==> src/rtl/barrier_alloc_ctrl.sv <==
// rtl/barrier_alloc_ctrl.sv - barrier allocator: picks a free barrier and programs its masks over the bus
// Optional BARR_ALLOC_CLR_ON_FREE_EN: a freed barrier is cleared over the bus before it is released.
module barrier_alloc_ctrl #(
  parameter int          NB_CORES  = 8,
  parameter int          NB_BARR   = 8,
  parameter logic [31:0] BASE_ADDR = 32'h0000_0000,
  localparam int         IDW       = (NB_BARR > 1) ? $clog2(NB_BARR) : 1
) (
  input  logic                clk_i,
  input  logic                rst_i,
  input  logic                alloc_req_i,
  input  logic [NB_CORES-1:0] alloc_trig_mask_i,
  input  logic [NB_CORES-1:0] alloc_tgt_mask_i,
  output logic                alloc_gnt_o,
  output logic                alloc_done_o,
  output logic                alloc_fail_o,
  output logic [IDW-1:0]      alloc_id_o,
  input  logic                free_req_i,
  input  logic [IDW-1:0]      free_id_i,
  output logic                free_gnt_o,
  output logic [NB_BARR-1:0]  busy_o,
  output logic                bus_req_o,
  output logic [31:0]         bus_add_o,
  output logic                bus_wen_o,
  output logic [31:0]         bus_wdata_o,
  output logic [3:0]          bus_be_o,
  input  logic                bus_gnt_i,
  input  logic                bus_r_valid_i
);

  typedef enum logic [2:0] {
    IDLE,
    WR_TGT,
    WR_TRIG,
`ifdef BARR_ALLOC_CLR_ON_FREE_EN
    CLR_TGT,
    CLR_TRIG,
`endif
    DONE
  } state_t;

  localparam logic [31:0] TGT_OFS  = 32'h0000_000C;
  localparam logic [31:0] TRIG_OFS = 32'h0000_0000;

  state_t              state_q;
  logic [NB_BARR-1:0]  busy_q;
  logic [IDW-1:0]      cur_id_q;
  logic [NB_CORES-1:0] trig_q;
  logic                free_found;
  logic [IDW-1:0]      free_idx;
  logic                free_id_ok;
  logic                unused_r_valid;

  assign unused_r_valid = bus_r_valid_i;
  assign busy_o         = busy_q;
  assign free_id_ok     = (int'(free_id_i) < NB_BARR);

  // Grants are combinational so a held request is acknowledged in the cycle it is taken.
  assign free_gnt_o  = !rst_i && (state_q == IDLE) && free_req_i;
  assign alloc_gnt_o = !rst_i && (state_q == IDLE) && alloc_req_i && !free_req_i;

  function automatic logic [31:0] barr_addr(input logic [IDW-1:0] id, input logic [31:0] ofs);
    return BASE_ADDR + (32'(id) << 5) + ofs;
  endfunction

  // Scan downward so the lowest-index free barrier wins.
  always_comb begin
    free_found = 1'b0;
    free_idx   = '0;
    for (int i = NB_BARR - 1; i >= 0; i--) begin
      if (!busy_q[i]) begin
        free_found = 1'b1;
        free_idx   = IDW'(i);
      end
    end
  end

  always_ff @(posedge clk_i or posedge rst_i) begin
    if (rst_i) begin
      state_q      <= IDLE;
      busy_q       <= '0;
      cur_id_q     <= '0;
      trig_q       <= '0;
      alloc_done_o <= 1'b0;
      alloc_fail_o <= 1'b0;
      alloc_id_o   <= '0;
      bus_req_o    <= 1'b0;
      bus_add_o    <= '0;
      bus_wen_o    <= 1'b1;
      bus_wdata_o  <= '0;
      bus_be_o     <= '0;
    end else begin
      alloc_done_o <= 1'b0;
      alloc_fail_o <= 1'b0;
      case (state_q)
        IDLE: begin
          if (free_req_i) begin
            if (free_id_ok) begin
`ifdef BARR_ALLOC_CLR_ON_FREE_EN
              if (busy_q[free_id_i]) begin
                cur_id_q    <= free_id_i;
                bus_req_o   <= 1'b1;
                bus_wen_o   <= 1'b0;
                bus_be_o    <= 4'hF;
                bus_add_o   <= barr_addr(free_id_i, TGT_OFS);
                bus_wdata_o <= '0;
                state_q     <= CLR_TGT;
              end
`else
              busy_q[free_id_i] <= 1'b0;
`endif
            end
          end else if (alloc_req_i) begin
            if (free_found && (alloc_trig_mask_i != '0)) begin
              busy_q[free_idx] <= 1'b1;
              cur_id_q         <= free_idx;
              trig_q           <= alloc_trig_mask_i;
              bus_req_o        <= 1'b1;
              bus_wen_o        <= 1'b0;
              bus_be_o         <= 4'hF;
              bus_add_o        <= barr_addr(free_idx, TGT_OFS);
              bus_wdata_o      <= 32'(alloc_tgt_mask_i);
              state_q          <= WR_TGT;
            end else begin
              alloc_fail_o <= 1'b1;
            end
          end
        end
        WR_TGT: begin
          if (bus_gnt_i) begin
            bus_add_o   <= barr_addr(cur_id_q, TRIG_OFS);
            bus_wdata_o <= 32'(trig_q);
            state_q     <= WR_TRIG;
          end
        end
        WR_TRIG: begin
          if (bus_gnt_i) begin
            bus_req_o    <= 1'b0;
            bus_wen_o    <= 1'b1;
            bus_be_o     <= '0;
            bus_add_o    <= '0;
            bus_wdata_o  <= '0;
            alloc_done_o <= 1'b1;
            alloc_id_o   <= cur_id_q;
            state_q      <= DONE;
          end
        end
`ifdef BARR_ALLOC_CLR_ON_FREE_EN
        CLR_TGT: begin
          if (bus_gnt_i) begin
            bus_add_o <= barr_addr(cur_id_q, TRIG_OFS);
            state_q   <= CLR_TRIG;
          end
        end
        CLR_TRIG: begin
          if (bus_gnt_i) begin
            bus_req_o        <= 1'b0;
            bus_wen_o        <= 1'b1;
            bus_be_o         <= '0;
            bus_add_o        <= '0;
            busy_q[cur_id_q] <= 1'b0;
            state_q          <= IDLE;
          end
        end
`endif
        DONE:    state_q <= IDLE;
        default: state_q <= IDLE;
      endcase
    end
  end

endmodule

==> config.mk <==
export PLATFORM = asap7
export DESIGN_NAME = barrier_alloc_ctrl
export DESIGN_NICKNAME = d
export VERILOG_FILES = /design/src/rtl/barrier_alloc_ctrl.sv
export SDC_FILE = /design/constraint.sdc
export NUM_CORES = 1
export LEC_CHECK = 0
export ABC_AREA = 1
export BUFFER_PORTS_ARGS = -buffer_cell BUFx4_ASAP7_75t_R
export CAP_MARGIN = 10
export CORE_MARGIN = 1.5
export CORE_UTILIZATION = 40
export CORNER = TC
export CTS_CLUSTER_DIAMETER = 10
export CTS_CLUSTER_SIZE = 12
export DETAILED_ROUTE_END_ITERATION = 10
export HOLD_SLACK_MARGIN = 15.0
export PLACE_DENSITY = 0.67
export SYNTH_ARGS = -nofsm -noshare
export SYNTH_HDL_FRONTEND = slang
export SYNTH_SLANG_ARGS = --single-unit
==> constraint.sdc <==
# times in ps, capacitances in fF
create_clock -name clk_i -period 340 [get_ports clk_i]
set_input_delay 68 -clock clk_i [delete_from_list [all_inputs] [get_ports clk_i]]
set_output_delay 68 -clock clk_i [all_outputs]
set_load 2 [all_outputs]
==> asap7_excerpts/config.mk <==
# Some lines of asap7/config.mk
# The design's config.mk overrides what is set with ?=.
export DONT_USE_CELLS          = *x1p*_ASAP7* *xp*_ASAP7*
export DONT_USE_CELLS          += SDF* ICG*
export IO_PLACER_H             ?= M4
export IO_PLACER_V             ?= M5
export MIN_ROUTING_LAYER       ?= M2
export MIN_CLK_ROUTING_LAYER   ?= M4
export MAX_ROUTING_LAYER       ?= M7
==> asap7_excerpts/tech.lef <==
# Some lines of asap7/lef/asap7_tech_1x_201209.lef
LAYER M2
  TYPE ROUTING ;
  DIRECTION HORIZONTAL ;
  WIDTH 0.018 ;
  PITCH 0.045 0.036 ;
END M2
LAYER M3
  TYPE ROUTING ;
  DIRECTION VERTICAL ;
  PITCH 0.036 ;
  WIDTH 0.018 ;
END M3
LAYER M4
  TYPE ROUTING ;
  DIRECTION HORIZONTAL ;
  PITCH 0.048 ;
  WIDTH 0.024 ;
END M4
LAYER M5
  TYPE ROUTING ;
  DIRECTION VERTICAL ;
  PITCH 0.048 ;
  WIDTH 0.024 ;
END M5
LAYER M6
  TYPE ROUTING ;
  DIRECTION HORIZONTAL ;
  PITCH 0.064 ;
  WIDTH 0.032 ;
END M6
LAYER M7
  TYPE ROUTING ;
  DIRECTION VERTICAL ;
  PITCH 0.064 ;
  WIDTH 0.032 ;
  TYPE ROUTING ;
  DIRECTION VERTICAL ;
END M7
# Some lines of asap7/lef/asap7sc7p5t_28_R_1x_220121a.lef
SITE asap7sc7p5t
  CLASS CORE ;
  SIZE 0.054 BY 0.270 ;
END asap7sc7p5t
==> asap7_excerpts/setRC.tcl <==
# Some lines of asap7/setRC.tcl
# kohm/um and fF/um, for estimates until the routed wires are extracted.
set_layer_rc -layer M2 -resistance 4.62311E-02 -capacitance 1.84542E-01
set_layer_rc -layer M3 -resistance 3.63251E-02 -capacitance 1.53955E-01
set_layer_rc -layer M4 -resistance 2.03083E-02 -capacitance 1.89434E-01
set_layer_rc -layer M5 -resistance 1.93005E-02 -capacitance 1.71593E-01
set_layer_rc -layer M6 -resistance 1.18619E-02 -capacitance 1.76146E-01
set_layer_rc -layer M7 -resistance 1.25311E-02 -capacitance 1.47030E-01
set_wire_rc -signal -resistance 3.23151E-02 -capacitance 1.73323E-01
set_wire_rc -clock -resistance 5.13971E-02 -capacitance 1.44549E-01
==> asap7_excerpts/cells.lib <==
/* Excerpt of the cell library that the flow read, with its values unchanged. It holds, for a
   selection of cell families, the type with the most instances after synthesis of the first run.
   Some cells of the worst setup path after layout of the first run are included. Some of that
   path's arcs have their delay table, in full. Further tables are examples, with their first few
   index points only. All files have the units and conditions of the first. Everything else is left
   out. */
/* asap7/lib/NLDM/asap7sc7p5t_INVBUF_RVT_TT_nldm_220122.lib.gz */
library (asap7sc7p5t_INVBUF_RVT_TT_nldm_211120) {
  delay_model : table_lookup;
  capacitive_load_unit (1,ff);
  leakage_power_unit : "1pW";
  time_unit : "1ps";
  voltage_unit : "1V";
  input_threshold_pct_fall : 50;
  input_threshold_pct_rise : 50;
  nom_temperature : 25;
  nom_voltage : 0.7;
  output_threshold_pct_fall : 50;
  output_threshold_pct_rise : 50;
  slew_lower_threshold_pct_fall : 10;
  slew_lower_threshold_pct_rise : 10;
  slew_upper_threshold_pct_fall : 90;
  slew_upper_threshold_pct_rise : 90;
  operating_conditions (PVT_0P7V_25C) {
    process : 1;
    temperature : 25;
    voltage : 0.7;
  }
  cell (BUFx2_ASAP7_75t_R) {
    area : 0.0729;
    leakage_power () {
      value : 136.426;
    }
    pin (Y) {
      direction : output;
      function : "A";
    }
    pin (A) {
      direction : input;
      capacitance : 0.534279;
    }
  }
  cell (INVx1_ASAP7_75t_R) {
    area : 0.04374;
    leakage_power () {
      value : 51.1588;
    }
    pin (Y) {
      direction : output;
      function : "!A";
    }
    pin (A) {
      direction : input;
      capacitance : 0.619928;
    }
  }
}
/* asap7/lib/NLDM/asap7sc7p5t_OA_RVT_TT_nldm_211120.lib.gz */
library (asap7sc7p5t_OA_RVT_TT_nldm_211120) {
  power_lut_template (power_template_7x7_x1) {
    variable_1 : input_transition_time;
    variable_2 : total_output_net_capacitance;
  }
  cell (OAI21x1_ASAP7_75t_R) {
    area : 0.11664;
    leakage_power () {
      value : 140.085;
    }
    pin (Y) {
      direction : output;
      function : "(!A1 * !A2) + (!B)";
      internal_power () {
        related_pin : "B";
        when : "(!A1 * A2)";
        rise_power (power_template_7x7_x1) {
          index_1 ("5, 10");
          index_2 ("0.72, 1.44");
          values ( \
            "0.340016, 0.343668", \
            "0.330112, 0.336726" \
          );
        }
      }
    }
    pin (A1) {
      direction : input;
      capacitance : 1.1124;
    }
    pin (A2) {
      direction : input;
      capacitance : 0.952497;
    }
    pin (B) {
      direction : input;
      capacitance : 1.25069;
    }
  }
}
/* asap7/lib/NLDM/asap7sc7p5t_SEQ_RVT_TT_nldm_220123.lib */
library (asap7sc7p5t_SEQ_RVT_TT_nldm_220123) {
  lu_table_template (delay_template_7x7) {
    variable_1 : input_net_transition;
    variable_2 : total_output_net_capacitance;
  }
  cell (DFFASRHQNx1_ASAP7_75t_R) {
    area : 0.37908;
    pin (QN) {
      direction : output;
      function : "IQN";
      timing () {
        related_pin : "CLK";
        timing_sense : non_unate;
        timing_type : rising_edge;
        cell_rise (delay_template_7x7) {
          index_1 ("5, 10, 20, 40, 80, 160, 320");
          index_2 ("0.72, 1.44, 2.88, 5.76, 11.52, 23.04, 46.08");
          values ( \
            "51.286, 56.4726, 65.0016, 79.1087, 103.387, 149.391, 240.437", \
            "53.0107, 58.1956, 66.7304, 80.8384, 105.117, 151.12, 242.151", \
            "56.3661, 61.5683, 70.0939, 84.197, 108.496, 154.343, 245.679", \
            "61.9452, 67.1315, 75.668, 89.7751, 114.05, 160.054, 251.087", \
            "69.8395, 75.034, 83.5705, 97.6775, 121.97, 167.944, 259.157", \
            "80.5917, 85.7686, 94.3048, 108.414, 132.658, 178.637, 269.669", \
            "94.6007, 99.7828, 108.309, 122.414, 146.703, 192.672, 283.54" \
          );
        }
      }
    }
    pin (CLK) {
      direction : input;
      capacitance : 0.462899;
    }
    pin (D) {
      direction : input;
      capacitance : 0.561679;
    }
    pin (RESETN) {
      direction : input;
      capacitance : 0.73979;
    }
    pin (SETN) {
      direction : input;
      capacitance : 1.07945;
    }
    ff (IQN,IQNN) {
      clear : "!SETN";
      clocked_on : "CLK";
      next_state : "!D";
      preset : "!RESETN";
    }
  }
}
/* asap7/lib/NLDM/asap7sc7p5t_SIMPLE_RVT_TT_nldm_211120.lib.gz */
library (asap7sc7p5t_SIMPLE_RVT_TT_nldm_211120) {
  lu_table_template (delay_template_7x7_x1) {
    variable_1 : input_net_transition;
    variable_2 : total_output_net_capacitance;
  }
  cell (NOR2x2_ASAP7_75t_R) {
    area : 0.1458;
    pin (Y) {
      direction : output;
      function : "(!A * !B)";
      timing () {
        related_pin : "B";
        timing_sense : negative_unate;
        timing_type : combinational;
        cell_rise (delay_template_7x7_x1) {
          index_1 ("5, 10, 20, 40, 80, 160, 320");
          index_2 ("1.44, 2.88, 5.76, 11.52, 23.04, 46.08, 92.16");
          values ( \
            "8.34589, 11.2507, 17.0118, 28.2723, 50.7796, 95.738, 185.601", \
            "9.89096, 12.8734, 18.6496, 29.9308, 52.5435, 97.4514, 187.264", \
            "12.4282, 16.01, 21.7877, 33.1574, 55.6265, 100.49, 190.381", \
            "15.8227, 20.4957, 27.949, 39.6375, 62.1807, 107.256, 196.874", \
            "20.1114, 26.5314, 36.6688, 52.0416, 75.9927, 120.925, 210.315", \
            "25.5267, 34.1195, 47.5992, 68.4126, 100.217, 147.987, 238.288", \
            "32.1251, 43.3743, 61.5303, 89.5269, 132.023, 196.224, 293.337" \
          );
        }
      }
    }
    pin (A) {
      direction : input;
      capacitance : 1.93079;
    }
    pin (B) {
      direction : input;
      capacitance : 2.05083;
    }
  }
}
# Yosys cells after proc, flatten, opt, wreduce, memory -nomap -nowiden

Cells that the tools add are included.

Add/sub/neg operators: 1
$mul: 0
Div/mod/pow operators: 0
Magnitude comparators: 4
Equality and inequality tests: 7
Shifts and indexed selects: 0
Muxes and demuxes: 61
Bitwise gates (word level): 4
Reduce and logical (&&, ||, !) cells: 21

Operators with widths:

| kind                                                                  | number |
|---|---|
| 32-bit 2-to-1 mux                                                     | 9 |
| 32-bit case mux with 3 select lines                                   | 2 |
| 3-bit 2-to-1 mux                                                      | 13 |
| 1-bit 2-to-1 mux                                                      | 24 |
| 8-bit 2-to-1 mux                                                      | 3 |
| 4-bit 2-to-1 mux                                                      | 4 |
| 5-bit AND reduction                                                   | 2 |
| 8-bit by 4-bit adder with 9-bit output, second input constant         | 1 |
| 3-bit case mux with 3 select lines                                    | 1 |
| 8-bit bitwise AND                                                     | 1 |
| 3-bit by 4-bit < comparator with 1-bit output, second input constant  | 2 |
| 2-bit inequality test, second input constant                          | 4 |
| 8-bit NOT                                                             | 1 |
| 8-bit bitwise OR                                                      | 1 |
| 4-bit case mux with 2 select lines                                    | 1 |
| 8-bit nonzero test                                                    | 1 |
| 1-bit logical AND                                                     | 7 |
| 1-bit demux with 3-bit select                                         | 2 |
| 3-bit by 1-bit >= comparator with 1-bit output, second input constant | 2 |
| 6-bit AND reduction                                                   | 1 |
| 2-bit nonzero test                                                    | 3 |
| 1-bit case mux with 2 select lines                                    | 2 |
| 4-bit AND reduction                                                   | 1 |
| 3-bit by 1-bit == test with 1-bit output, second input constant       | 1 |
| 8 further kinds                                                       | 9 |

Register bits: 97
Latch bits: 0
Memory bits (writable): 0
ROM bits: 0
Output and inout port bits: 85
Word-level logic and storage cells: 110
Memories kept: 0

# Longest topological paths before layout

Gate-level depths: netlist of the first run.

Depth in word-level cells: 16
Mapped depth: 10
Gate-level depth less buffers: 8

# Least setup slack after synthesis of the first run

OpenSTA, ideal clock, no wires.

Kind: input-to-output
Start point: input rst_i
End point: output alloc_gnt_o
Arrival: 245.6 ps
Required time: 272.0 ps
Slack: 26.4 ps
Stages: 2
Path buffers: 0
Path through: INVx1 -> AND3x1

Word-level cells in the longest chain between the ends: 4

RTL lines:

| what                           | line | RTL |
|---|---|---|
| start, declared                | 10   | `input logic rst_i,` |
| 1-bit zero test (no line)      | --   |  |
| 1-bit logical AND (3 in a row) | 60   | `assign alloc_gnt_o = !rst_i && (state_q == IDLE) && alloc_req_i && !free_req_i;` |
| end, declared                  | 14   | `output logic alloc_gnt_o,` |

Every way passes these cells.

# Final worst setup path of the first run

Start point: register busy_q[6], in the netlist busy_o[6]
End point: register busy_q[0], in the netlist busy_o[0]

Word-level cells in the longest chain between the ends: 15

RTL lines:

| what                                                                                                                                  | line | RTL |
|---|---|---|
| start, declared                                                                                                                       | 46   | `logic [NB_BARR-1:0] busy_q;` |
| start signal, assigned                                                                                                                | 81   | `busy_q <= '0;` |
| start signal, assigned by index                                                                                                       | 110  | `busy_q[free_id_i] <= 1'b0;` |
| start signal, assigned by index                                                                                                       | 115  | `busy_q[free_idx] <= 1'b1;` |
| 3-bit 2-to-1 mux (7 in a row)                                                                                                         | 71   | `if (!busy_q[i]) begin` |
| 3-bit by 4-bit < comparator with 1-bit output (not written as such) or 3-bit by 1-bit >= comparator with 1-bit output (tied branches) | 115  |  |
| 1-bit logical AND (not written as such)                                                                                               | 115  |  |
| 1-bit 2-to-1 mux (not written as such)                                                                                                | 115  |  |
| 1-bit demux with 3-bit select                                                                                                         | 115  |  |
| 8-bit bitwise OR (no line)                                                                                                            | --   |  |
| 8-bit 2-to-1 mux                                                                                                                      | 114  | `if (free_found && (alloc_trig_mask_i != '0)) begin` |
| 8-bit 2-to-1 mux                                                                                                                      | 113  | `end else if (alloc_req_i) begin` |
| 8-bit 2-to-1 mux                                                                                                                      | 97   | `if (free_req_i) begin` |

Several ways; a longest one is shown, not always the timed one. The select of a mux whose other input is x is not followed.
A chain may end at the register's enable or synchronous reset.

# Cells and area after synthesis of the first run, for the excerpt's cell types

Cells by type:

| cell             | number | area of all instances (sq um) |
|---|---|---|
| BUFx2            | 58     | 4.228 |
| INVx1            | 53     | 2.318 |
| OAI21x1          | 47     | 5.482 |
| DFFASRHQNx1      | 40     | 15.163 |
| NOR2x2           | 7      | 1.021 |
| other types (21) | 113    | 11.854 |
| all cells        | 318    | 40.066 |

# Slew, load and delay along the final worst setup path of the first run

Extracted parasitics: loads include the wires, and delays are computed at the effective capacitance, not at the whole load.

Kind: reg-to-reg
Launch clock arrival: 52.5 ps

Arcs:

| cell        | pins    | edge in and out | wire delay to the input (ps) | input transition (ps) | fanout | output load (fF) | cell delay (ps) |
|---|---|---|---|---|---|---|---|
| DFFASRHQNx1 | CLK->QN | rise->rise      | 0.0                          | 32.9                  | 5      | 5.97             | 88.2 |
| NOR2x2      | A->Y    | rise->fall      | 1.1                          | 66.7                  | 2      | 2.45             | 25.4 |
| NAND2x2     | A->Y    | fall->rise      | 0.2                          | 25.5                  | 1      | 2.18             | 18.8 |
| NOR2x2      | B->Y    | rise->fall      | 0.2                          | 19.6                  | 3      | 4.02             | 16.7 |
| NOR2x2      | A->Y    | fall->rise      | 0.2                          | 23.6                  | 3      | 3.87             | 19.2 |
| NAND2x2     | B->Y    | rise->fall      | 0.3                          | 28.0                  | 1      | 2.23             | 13.2 |
| NOR2x2      | B->Y    | fall->rise      | 0.2                          | 15.3                  | 18     | 21.29            | 49.4 |
| NOR2x1      | B->Y    | rise->fall      | 3.0                          | 102.3                 | 1      | 1.18             | 26.1 |
| AOI21x1     | B->Y    | fall->rise      | 0.1                          | 28.3                  | 1      | 0.66             | 16.3 |

Arrival: 331.1 ps
Required time: 375.8 ps
Slack: 44.7 ps

==> results of run 1 <==
[area by class of cell]
type                            instances  area [µm²]  area share (%)
Sequential cell                        40        15.2            31.5
Clock buffer                            7       0.642            1.33
Tap cell                               72        2.10            4.36
Multi-Input combinational cell        158        17.4            36.0
Timing Repair Buffer                   64        6.49            13.5
Inverter                               55        2.43            5.05
Tie cell                               91        3.98            8.26
[worst paths after layout]
path                                       end                start
worst min-delay path            bus_wdata_o[5]  alloc_tgt_mask_i[5]
worst max-delay path                 busy_o[0]            busy_o[6]
worst max register to register       busy_o[0]            busy_o[6]
worst min register to register       trig_q[3]            trig_q[3]
max in group asynchronous            busy_o[6]                rst_i
min in group asynchronous           state_q[0]                rst_i
[state kept, by name (all words and copies together), names as in the netlist]
name / cells
state_q: 2
trig_q: 8
bus_wdata_o: 8
bus_wen_o: 1
cur_id_q: 3
alloc_done_o: 1
busy_o: 8
bus_add_o: 4
alloc_id_o: 3
alloc_fail_o: 1
bus_be_o: 1
[cell families (layout without fill, tap and decap cells)]
logic type | after synthesis | after routing | synth area share, %
AO/OA/AOI/OAI | 88 | 88 | 25.5
buffers and inverters | 118 | 126 | 18.6
flip-flops | 40 | 40 | 37.8
other | 2 | 91 | 0.218
AND/OR/NAND/NOR | 70 | 70 | 17.9
[metal layers]
layer	vias up	part of all wire, %	wire, µm
M6	0	0	0
M2	1337	36	277
M5	0	10	79
M4	79	8.4	65
M1	1041	-	-
M7	-	0	0
M3	160	46	353
[synthesized netlist by cell type (3+ instances only)]
| library cell | n | area share [%] |
|---|---|---|
| BUFx2 | 58 | 11 |
| INVx1 | 53 | 5.8 |
| OAI21x1 | 47 | 14 |
| DFFASRHQNx1 | 40 | 38 |
| NAND2x1 | 25 | 5.5 |
| NOR2x1 | 19 | 4.1 |
| AOI21x1 | 15 | 4.4 |
| AO21x1 | 9 | 2.0 |
| AOI22x1 | 8 | 2.9 |
| NAND2x2 | 7 | 2.5 |
| NOR2x2 | 7 | 2.5 |
| OA21x2 | 6 | 1.5 |
| AND3x1 | 5 | 1.1 |
| AND2x2 | 3 | 0.66 |
| BUFx6f | 3 | 1.1 |
[power groups by stage]
stage                     sequential, mW  combinational (mW)  clock [mW]
after floorplan                    0.255               0.414           0
after global placement             0.258               0.511           0
after detailed placement           0.259               0.515           0
after CTS                          0.254               0.517      0.0748
after global routing               0.257               0.542      0.0779
final                              0.253               0.509      0.0736
[stage by stage]
stage / hold slack (ps) / utilization, %
final: 34.3 / 49.6
after global routing: 31.6 / 49.6
after CTS: 33.8 / 49.6
after detailed placement: 57.0 / 48.9
after global placement: 56.6 / 48.9
after floorplan: 54.7 / -
[tightest hold or removal path, delay by kind of cell]
kind / cells / cell delay, ps
AOI/OAI and AO/OA: 2 / 19
buffers and inverters: 1 / 22
==> results.json, run 1 <==
{
  "hold_path.class": "input pin to flop",
  "grt_pass1_vias": 2622,
  "timing.final.hold_violations": 0,
  "clock_power_share_pct": 8.8,
  "floorplan.die_area_um2": 169,
  "cts.clk_slew.worst_paths_ps": 35,
  "area_growth_pct": 20.2,
  "timing.critical_path.buf_inv": 0,
  "grtUsagem3_pct": 10.4,
  "cp.required_ps": 376,
  "power_per_cell_area_nw_per_um2": 17400,
  "floorplan.initialDensity_pct": 41.3,
  "asyncSetResetFlopFracSynth_pct": 100,
  "portBuffers": 57,
  "num_vias": 2617,
  "finalSetupViolations": 0,
  "num_antenna_cells": 0,
  "ys_seq_area_share_pct": 37.8,
  "syn-mean-instance-area_um2": 0.126,
  "critPathArrivalTime_ps": 331,
  "post_cts_hold_buffer_count": 0,
  "finalNetCount": 440,
  "whs_path_depth": 3,
  "post-cts-setup-buffers": 0,
  "min_period_over_period_pct": 86.9,
  "place_area_um2": 47.5,
  "grt_setup_unrepaired": "no",
  "postRouteWirelength_um": 775,
  "report.final.slew_viol_count": 0,
  "routability_congestion": 0.489,
  "synthFlopType": "DFFASRHQNx1",
  "power_leakage_nw": 32.4,
  "die_w_um": 13.0,
  "crit_path_max_fanout": 18,
  "numPlacedInstances": 480,
  "netlist_area_um2": 40.1,
  "synth_instances": 318,
  "timing.reg2reg.setup_slack_ps": 45,
  "placement_rows": 36,
  "worst_reg2reg_path_length_in_cells": 8,
  "use_m2_pct": 11.9,
  "cts_sinks": 40,
  "cts_root_buf": "BUFx2",
  "power.internal_uw": 448,
  "layout.cell_area.non_filler_um2": 48.2,
  "global_route.usage.m4_pct": 2.19,
  "dp.final_hpwl_um": 667,
  "cts_made_buffers": 5,
  "layout.cells.most_common": "BUFx4",
  "peakVddDrop_uv": 5310,
  "grt_pass1_wl_um": 1230,
  "grt_remaining_overflow": 0,
  "io_pins": 110,
  "max_cap_violations": 0,
  "critical-path-slowest-cell": "DFFASRHQNx1",
  "status": "completed",
  "cp_top_family": "simple AND/OR/NAND/NOR gates",
  "worstMarginPinSlew_ps": 102,
  "fin_total_pwr_uw": 836,
  "cp-end-kind": "flop",
  "cpPeakStageDelay_ps": 88,
  "viasPerCell": 5.37,
  "crit_chain": "NOR2x2 > NAND2x2 > NOR2x2 > NOR2x2 > NAND2x2 > NOR2x2 > NOR2x1 > AOI21x1",
  "drt-wirelength-per-cell_um": 1.59,
  "final_non_filler_cell_total": 487,
  "design.core.area_um2": 97.1,
  "timing.critical_path.from_type": "flop",
  "detailedRoute.firstIterationViolations": 21,
  "dp_worst_setup_slack_ps": 40.0,
  "timing.fmax_ghz": 3.39,
  "grt_usage_pct": 5.65,
  "timing.final.crit_period_ps": 295,
  "grt_busiest_layer": "M2",
  "clk-insertion-delay-late_ps": 53,
  "grt_start_max_net_pins": 30,
  "worst_clock_skew_ps": 4.92,
  "yosysUniqueCellTypes": 26,
  "most_frequent_cell_on_critical_path": "NOR2x2",
  "drt_pass1_iterations": 3,
  "cts_repair_resize_count": 0,
  "switching_share_pct": 46.4,
  "max-slew-margin-rel_pct": 68.0,
  "mostFrequentLayoutCells": "BUFx4, INVx1, TIELOx1",
  "finalSetupTns_ps": 0,
  "ctsHtreeMaxLevel": 2,
  "drc_errors": 0,
  "clockBufferDepth": 2,
  "share_comb_of_total_power_pct": 60.9,
  "switchingPower_uw": 388,
  "die_height_um": 13.0,
  "postSynthRegisterBits": 40,
  "fillCellCount": 545,
  "cts_tree": "built",
  "post-route-worst-setup-slack_ps": 44.7,
  "seq_power_share_pct": 30.3,
  "setup.worst_path.class": "flop to flop",
  "yosysWarnings": 1,
  "timing.critical_path.depth": 8,
  "drive_gt1_share_pct": 24.3,
  "ant_nets": 0
}
(Power assumes the default switching activity.)
==> run 2: changes to the inputs <==
- CORE_ASPECT_RATIO: not set -> 2
==> run 2 against run 1 <==
Compared with the run above:
- sequential power is essentially flat
- sequential share of layout area shrank 0.71 points
- highest routed layer unchanged
- fmax grew 0.52%
- wire length grew 2.7%
- hold slack lost 10 ps
- total power grew 2.4%
- clock power grew 27%
- non-clock buffer count is the same
- clock-buffer cell count is the same
- die area grew 2.1%
==> results.json, run 2 (same netlist as run 1, synthesis figures left out) <==
{
  "power_leakage_nw": 32.8,
  "die_w_um": 10.1,
  "dp_worst_setup_slack_ps": 36.4,
  "die_height_um": 17.2,
  "cts_repair_resize_count": 0,
  "floorplan.die_area_um2": 173,
  "clk-insertion-delay-late_ps": 56,
  "timing.fmax_ghz": 3.40,
  "crit_path_max_fanout": 18,
  "finalSetupTns_ps": 0,
  "cp_top_family": "simple AND/OR/NAND/NOR gates",
  "timing.reg2reg.setup_slack_ps": 46,
  "power_per_cell_area_nw_per_um2": 17400,
  "drt_pass1_iterations": 4,
  "grt_remaining_overflow": 0,
  "cp.required_ps": 381,
  "cts_made_buffers": 5,
  "mostFrequentLayoutCells": "BUFx4, INVx1, TIELOx1",
  "report.final.slew_viol_count": 0,
  "finalSetupViolations": 0,
  "dp.final_hpwl_um": 695,
  "critical-path-slowest-cell": "DFFASRHQNx1",
  "most_frequent_cell_on_critical_path": "NOR2x2",
  "detailedRoute.firstIterationViolations": 40,
  "cts_sinks": 40,
  "grt_start_max_net_pins": 37,
  "drive_gt1_share_pct": 24.5,
  "critPathArrivalTime_ps": 335,
  "num_antenna_cells": 0,
  "placement_rows": 51,
  "worst_clock_skew_ps": 3.27,
  "cp-end-kind": "flop",
  "max_cap_violations": 0,
  "cts_tree": "built",
  "floorplan.initialDensity_pct": 41.4,
  "peakVddDrop_uv": 3000,
  "area_growth_pct": 23.0,
  "timing.final.crit_period_ps": 294,
  "io_pins": 110,
  "max-slew-margin-rel_pct": 62.4,
  "status": "completed",
  "crit-reg2reg-launch": "busy_o[0]",
  "grt_usage_pct": 5.80,
  "viasPerCell": 5.05,
  "design.core.area_um2": 96.7,
  "grt_pass1_wl_um": 1280,
  "cpPeakStageDelay_ps": 76,
  "ant_nets": 0,
  "crit_chain": "NOR2x2 > NAND2x2 > NOR2x2 > NOR2x2 > NAND2x2 > NOR2x2 > NOR2x1 > AOI21x1",
  "r2r_end": "busy_o[0]",
  "grt_pass1_vias": 2656,
  "timing.critical_path.from_type": "flop",
  "timing.critical_path.depth": 8,
  "cts_root_buf": "BUFx4",
  "postRouteWirelength_um": 796,
  "timing.final.hold_violations": 0,
  "post-cts-setup-buffers": 0,
  "clockBufferDepth": 2,
  "final_non_filler_cell_total": 518,
  "layout.cells.most_common": "BUFx4",
  "cts.clk_slew.worst_paths_ps": 23,
  "post-route-worst-setup-slack_ps": 46.2,
  "hold_path.class": "input pin to asynchronous set/reset pin",
  "setup.worst_path.class": "flop to flop",
  "grt_setup_unrepaired": "no",
  "worstMarginPinSlew_ps": 120,
  "fillCellCount": 604,
  "drt-wirelength-per-cell_um": 1.54,
  "ctsHtreeMaxLevel": 2,
  "portBuffers": 57,
  "routability_congestion": 0.552,
  "min_period_over_period_pct": 86.4,
  "numPlacedInstances": 510,
  "drc_errors": 0,
  "finalNetCount": 440,
  "num_vias": 2617,
  "post_cts_hold_buffer_count": 0,
  "worst_reg2reg_path_length_in_cells": 8,
  "timing.critical_path.buf_inv": 0
}
-- run 2: cell count changes in the layout (fill, tap and decap cells not counted) --
cell,before,now
BUFx2,6,0
INVx3,0,1
BUFx3,6,7
BUFx6f,1,0
BUFx8,0,2
BUFx4,57,62
BUFx10,1,0
-- run 2: routing by layer --
layer	share of wire [%]	wire, µm	GRT usage [%]	vias up
M1	-	-	-	1042
M2	31	249	10.5	1369
M3	54	427	12.7	146
M4	8.9	71	2.16	60
M5	5.9	47	2.70	0
M6	0	0	0	0
M7	0	0	0	-
-- run 2: worst max-delay path by stage --
stage / slack (ps) / to / startpoint
2_1_floorplan: 26 / alloc_gnt_o / rst_i
3_5_place_dp: 36 / busy_o[0] / alloc_trig_mask_i[0]
3_3_place_gp: 38 / busy_o[1] / alloc_trig_mask_i[0]
6_report: 46 / busy_o[0] / busy_o[0]
5_1_grt: 33 / busy_o[0] / busy_o[0]
4_1_cts: 43 / busy_o[0] / busy_o[0]
-- run 2: cell type report --
type,instances,area [µm²],area share (%)
Tap cell,102,2.97,6.04
Multi-Input combinational cell,158,17.4,35.2
Clock inverter,1,0.0729,0.148
Clock buffer,7,0.860,1.75
Inverter,55,2.43,4.94
Sequential cell,40,15.2,30.8
Timing Repair Buffer,64,6.43,13.0
Tie cell,91,3.98,8.08
-- run 2: worst register-to-register path: cells and delay by family, from the launching register on --
kind | cells | stage delay, ps
AO/OA/AOI/OAI | 1 | 16
flip-flops | 1 | 76
AND/OR/NAND/NOR | 7 | 186
-- run 2: power by group --
| group | internal (mW) | switching, mW | total [mW] |
|---|---|---|---|
| combinational | 0.205 | 0.305 | 0.510 |
| sequential | 0.213 | 0.0404 | 0.253 |
| clock | 0.0474 | 0.0460 | 0.0934 |
| total | 0.465 | 0.391 | 0.856 |
-- run 2: stage by stage --
step | cell area (µm²) | total power, mW | hold slack (ps) | util [%]
after floorplan | 44.0 | 0.668 | 54.7 | -
after CTS | 49.3 | 0.865 | 23.7 | 51.0
after detailed placement | 48.3 | 0.773 | 56.7 | 50.0
final | 49.3 | 0.856 | 24.1 | 51.0
after global placement | 48.3 | 0.769 | 56.2 | 50.0
after global routing | 49.3 | 0.897 | 24.4 | 51.0
==> run 3: changes to the inputs <==
--- a/config.mk
+++ b/config.mk
@@ -12,4 +12,5 @@
 export CORE_MARGIN = 1.5
-export CORE_UTILIZATION = 40
+export CORE_UTILIZATION = 43
 export CORNER = TC
+export CTS_BUF_LIST = BUFx8_ASAP7_75t_R
 export CTS_CLUSTER_DIAMETER = 10
@@ -18,3 +19,3 @@
 export HOLD_SLACK_MARGIN = 15.0
-export PLACE_DENSITY = 0.67
+export PLACE_DENSITY = 0.71
 export SYNTH_ARGS = -nofsm -noshare
==> constraint.sdc (replaced) <==
# times in ps, capacitances in fF
create_clock -name clk_i -period 340 [get_ports clk_i]
set_input_delay 34 -clock clk_i [delete_from_list [all_inputs] [get_ports clk_i]]
set_output_delay 34 -clock clk_i [all_outputs]
set_load 2 [all_outputs]
==> run 3 against run 2 <==
Compared with the run above:
- flip-flop and latch count did not move
- clock-buffer cell count did not move
- critical path depth did not move
- via count rose by 0.57%
- combinational power barely moved
- clock power rose by 26%
- final cell count rose by 2.3%
- sequential share of layout area fell by 0.83 points
- fmax fell by 0.22%
- non-clock buffer count rose by 14
- total power rose by 3.2%
- highest routed layer unchanged
==> results.json, run 3 (same netlist as run 1, synthesis figures left out) <==
{
  "postRouteWirelength_um": 813,
  "fin_hold_ws_ps": 16.4,
  "worstMarginPinSlew_ps": 104,
  "finalSetupTns_ps": 0,
  "mostFrequentLayoutCells": "BUFx4, INVx1, TIELOx1",
  "detailroute.wirelength.m4_um": 64,
  "crit_path_end": "busy_o[0]",
  "max-slew-margin-rel_pct": 67.5,
  "switchingPower_uw": 394,
  "min_period_over_period_pct": 86.6,
  "ant_nets": 0,
  "timing.fmax_ghz": 3.40,
  "layout.cells.most_common": "BUFx4",
  "num_antenna_cells": 0,
  "peakVddDrop_uv": 3860,
  "post-cts-setup-buffers": 0,
  "cts_tree": "built",
  "clockBufferDepth": 2,
  "drc_errors": 0,
  "grt_pass1_vias": 2747,
  "fillCellCount": 554,
  "share_comb_of_total_power_pct": 57.6,
  "grt_start_max_net_pins": 28,
  "crit-reg2reg-launch": "busy_o[0]",
  "drive_gt1_share_pct": 27.0,
  "placement_rows": 50,
  "floorplan.die_area_um2": 164,
  "critPathArrivalTime_ps": 326,
  "status": "completed",
  "timing.critical_path.from_type": "flop",
  "cts_root_buf": "BUFx8",
  "io_pins": 110,
  "m2Wirelength_um": 252,
  "cp-end-kind": "flop",
  "drt-wirelength-per-cell_um": 1.53,
  "power_per_cell_area_nw_per_um2": 17400,
  "hold_path.class": "input pin to flop",
  "worst_reg2reg_path_length_in_cells": 8,
  "timing.final.hold_violations": 0,
  "finalSetupViolations": 0,
  "die_w_um": 9.83,
  "grt_usage_pct": 6.26,
  "worst_clock_skew_ps": 2.44,
  "dp.final_hpwl_um": 700,
  "final_non_filler_cell_total": 530,
  "die_height_um": 16.7,
  "worst_setup_path_startpoint": "busy_o[0]",
  "numPlacedInstances": 507,
  "power_leakage_nw": 34.4,
  "floorplan.initialDensity_pct": 43.6,
  "viasPerCell": 4.97,
  "cp.required_ps": 372,
  "cts_sinks": 40,
  "cts_made_buffers": 5,
  "place_area_um2": 48.3,
  "route.m3.wl_um": 438,
  "design.core.area_um2": 91.9,
  "clock_power_share_pct": 13.4,
  "grt_remaining_overflow": 0,
  "max_cap_violations": 0,
  "topRoutingLayerUsed": "M5",
  "whs_path_depth": 3,
  "seq_power_share_pct": 29.1,
  "cts.clk_slew.worst_paths_ps": 16,
  "fin_total_pwr_uw": 883,
  "power.internal_uw": 490,
  "report.final.slew_viol_count": 0,
  "grt_setup_unrepaired": "no",
  "num_vias": 2632,
  "finalNetCount": 454,
  "dp_worst_setup_slack_ps": 39.7,
  "detailedRoute.firstIterationViolations": 37,
  "drt_pass1_iterations": 4,
  "timing.final.crit_period_ps": 294,
  "grt_pass1_wl_um": 1310,
  "setup.worst_path.class": "flop to flop",
  "layout.cell_area.non_filler_um2": 50.7,
  "utilization_pct": 55.1,
  "ctsHtreeMaxLevel": 2,
  "switching_share_pct": 44.6,
  "crit_path_max_fanout": 18,
  "r2r_end": "busy_o[0]",
  "timing.reg2reg.setup_slack_ps": 46,
  "area_growth_pct": 26.4,
  "clk-insertion-delay-late_ps": 48,
  "post-route-worst-setup-slack_ps": 45.6,
  "portBuffers": 57,
  "routability_congestion": 0.540
}
==> run 3: layout make-up <==
cell class	count	area [µm²]	area share, %
timing repair buffer	78	7.49	14.8
multi-input combinational	158	17.4	34.3
sequential	40	15.2	29.9
tap	100	2.92	5.76
clock buffer	7	1.22	2.42
clock inverter	1	0.0729	0.144
tie	91	3.98	7.86
inverter	55	2.43	4.81
==> run 3: timing repair <==
action / in CTS / in global routing
hold endpoints to repair: 16 / 3
hold buffers: 12 / 3
gates resized for setup: 0 / 0
endpoints found under the setup margin: 0 / 0
==> run 3: layer usage <==
layer / vias to the layer above / track usage [%]
M1: 1070 / -
M2: 1364 / 10.4
M3: 139 / 14.1
M4: 59 / 2.52
M5: 0 / 3.37
M6: 0 / 0
M7: - / 0
==> run 3: worst min path at each step <==
stage	start	slack [ps]	end
2_1_floorplan	alloc_trig_mask_i[0]	38	trig_q[0]
3_3_place_gp	trig_q[0]	56	trig_q[0]
3_5_place_dp	trig_q[1]	57	trig_q[1]
4_1_cts	alloc_trig_mask_i[7]	15	trig_q[7]
5_1_grt	alloc_trig_mask_i[5]	16	trig_q[5]
6_report	alloc_trig_mask_i[5]	16	trig_q[5]
==> run 3: power groups by stage <==
stage	clock [mW]	combinational [mW]	sequential, mW
after floorplan	0	0.414	0.255
final	0.118	0.509	0.257
after global placement	0	0.505	0.259
after CTS	0.120	0.513	0.257
after global routing	0.125	0.537	0.261
after detailed placement	0	0.509	0.261
==> run 3: worst max-delay path: stages, from the launching register on <==
cell and delay [ps]:
DFFASRHQNx1 74, NOR2x2 26, NAND2x2 26, NOR2x2 22, NOR2x2 19, NAND2x2 13, NOR2x2 49, NOR2x1 27
AOI21x1 17
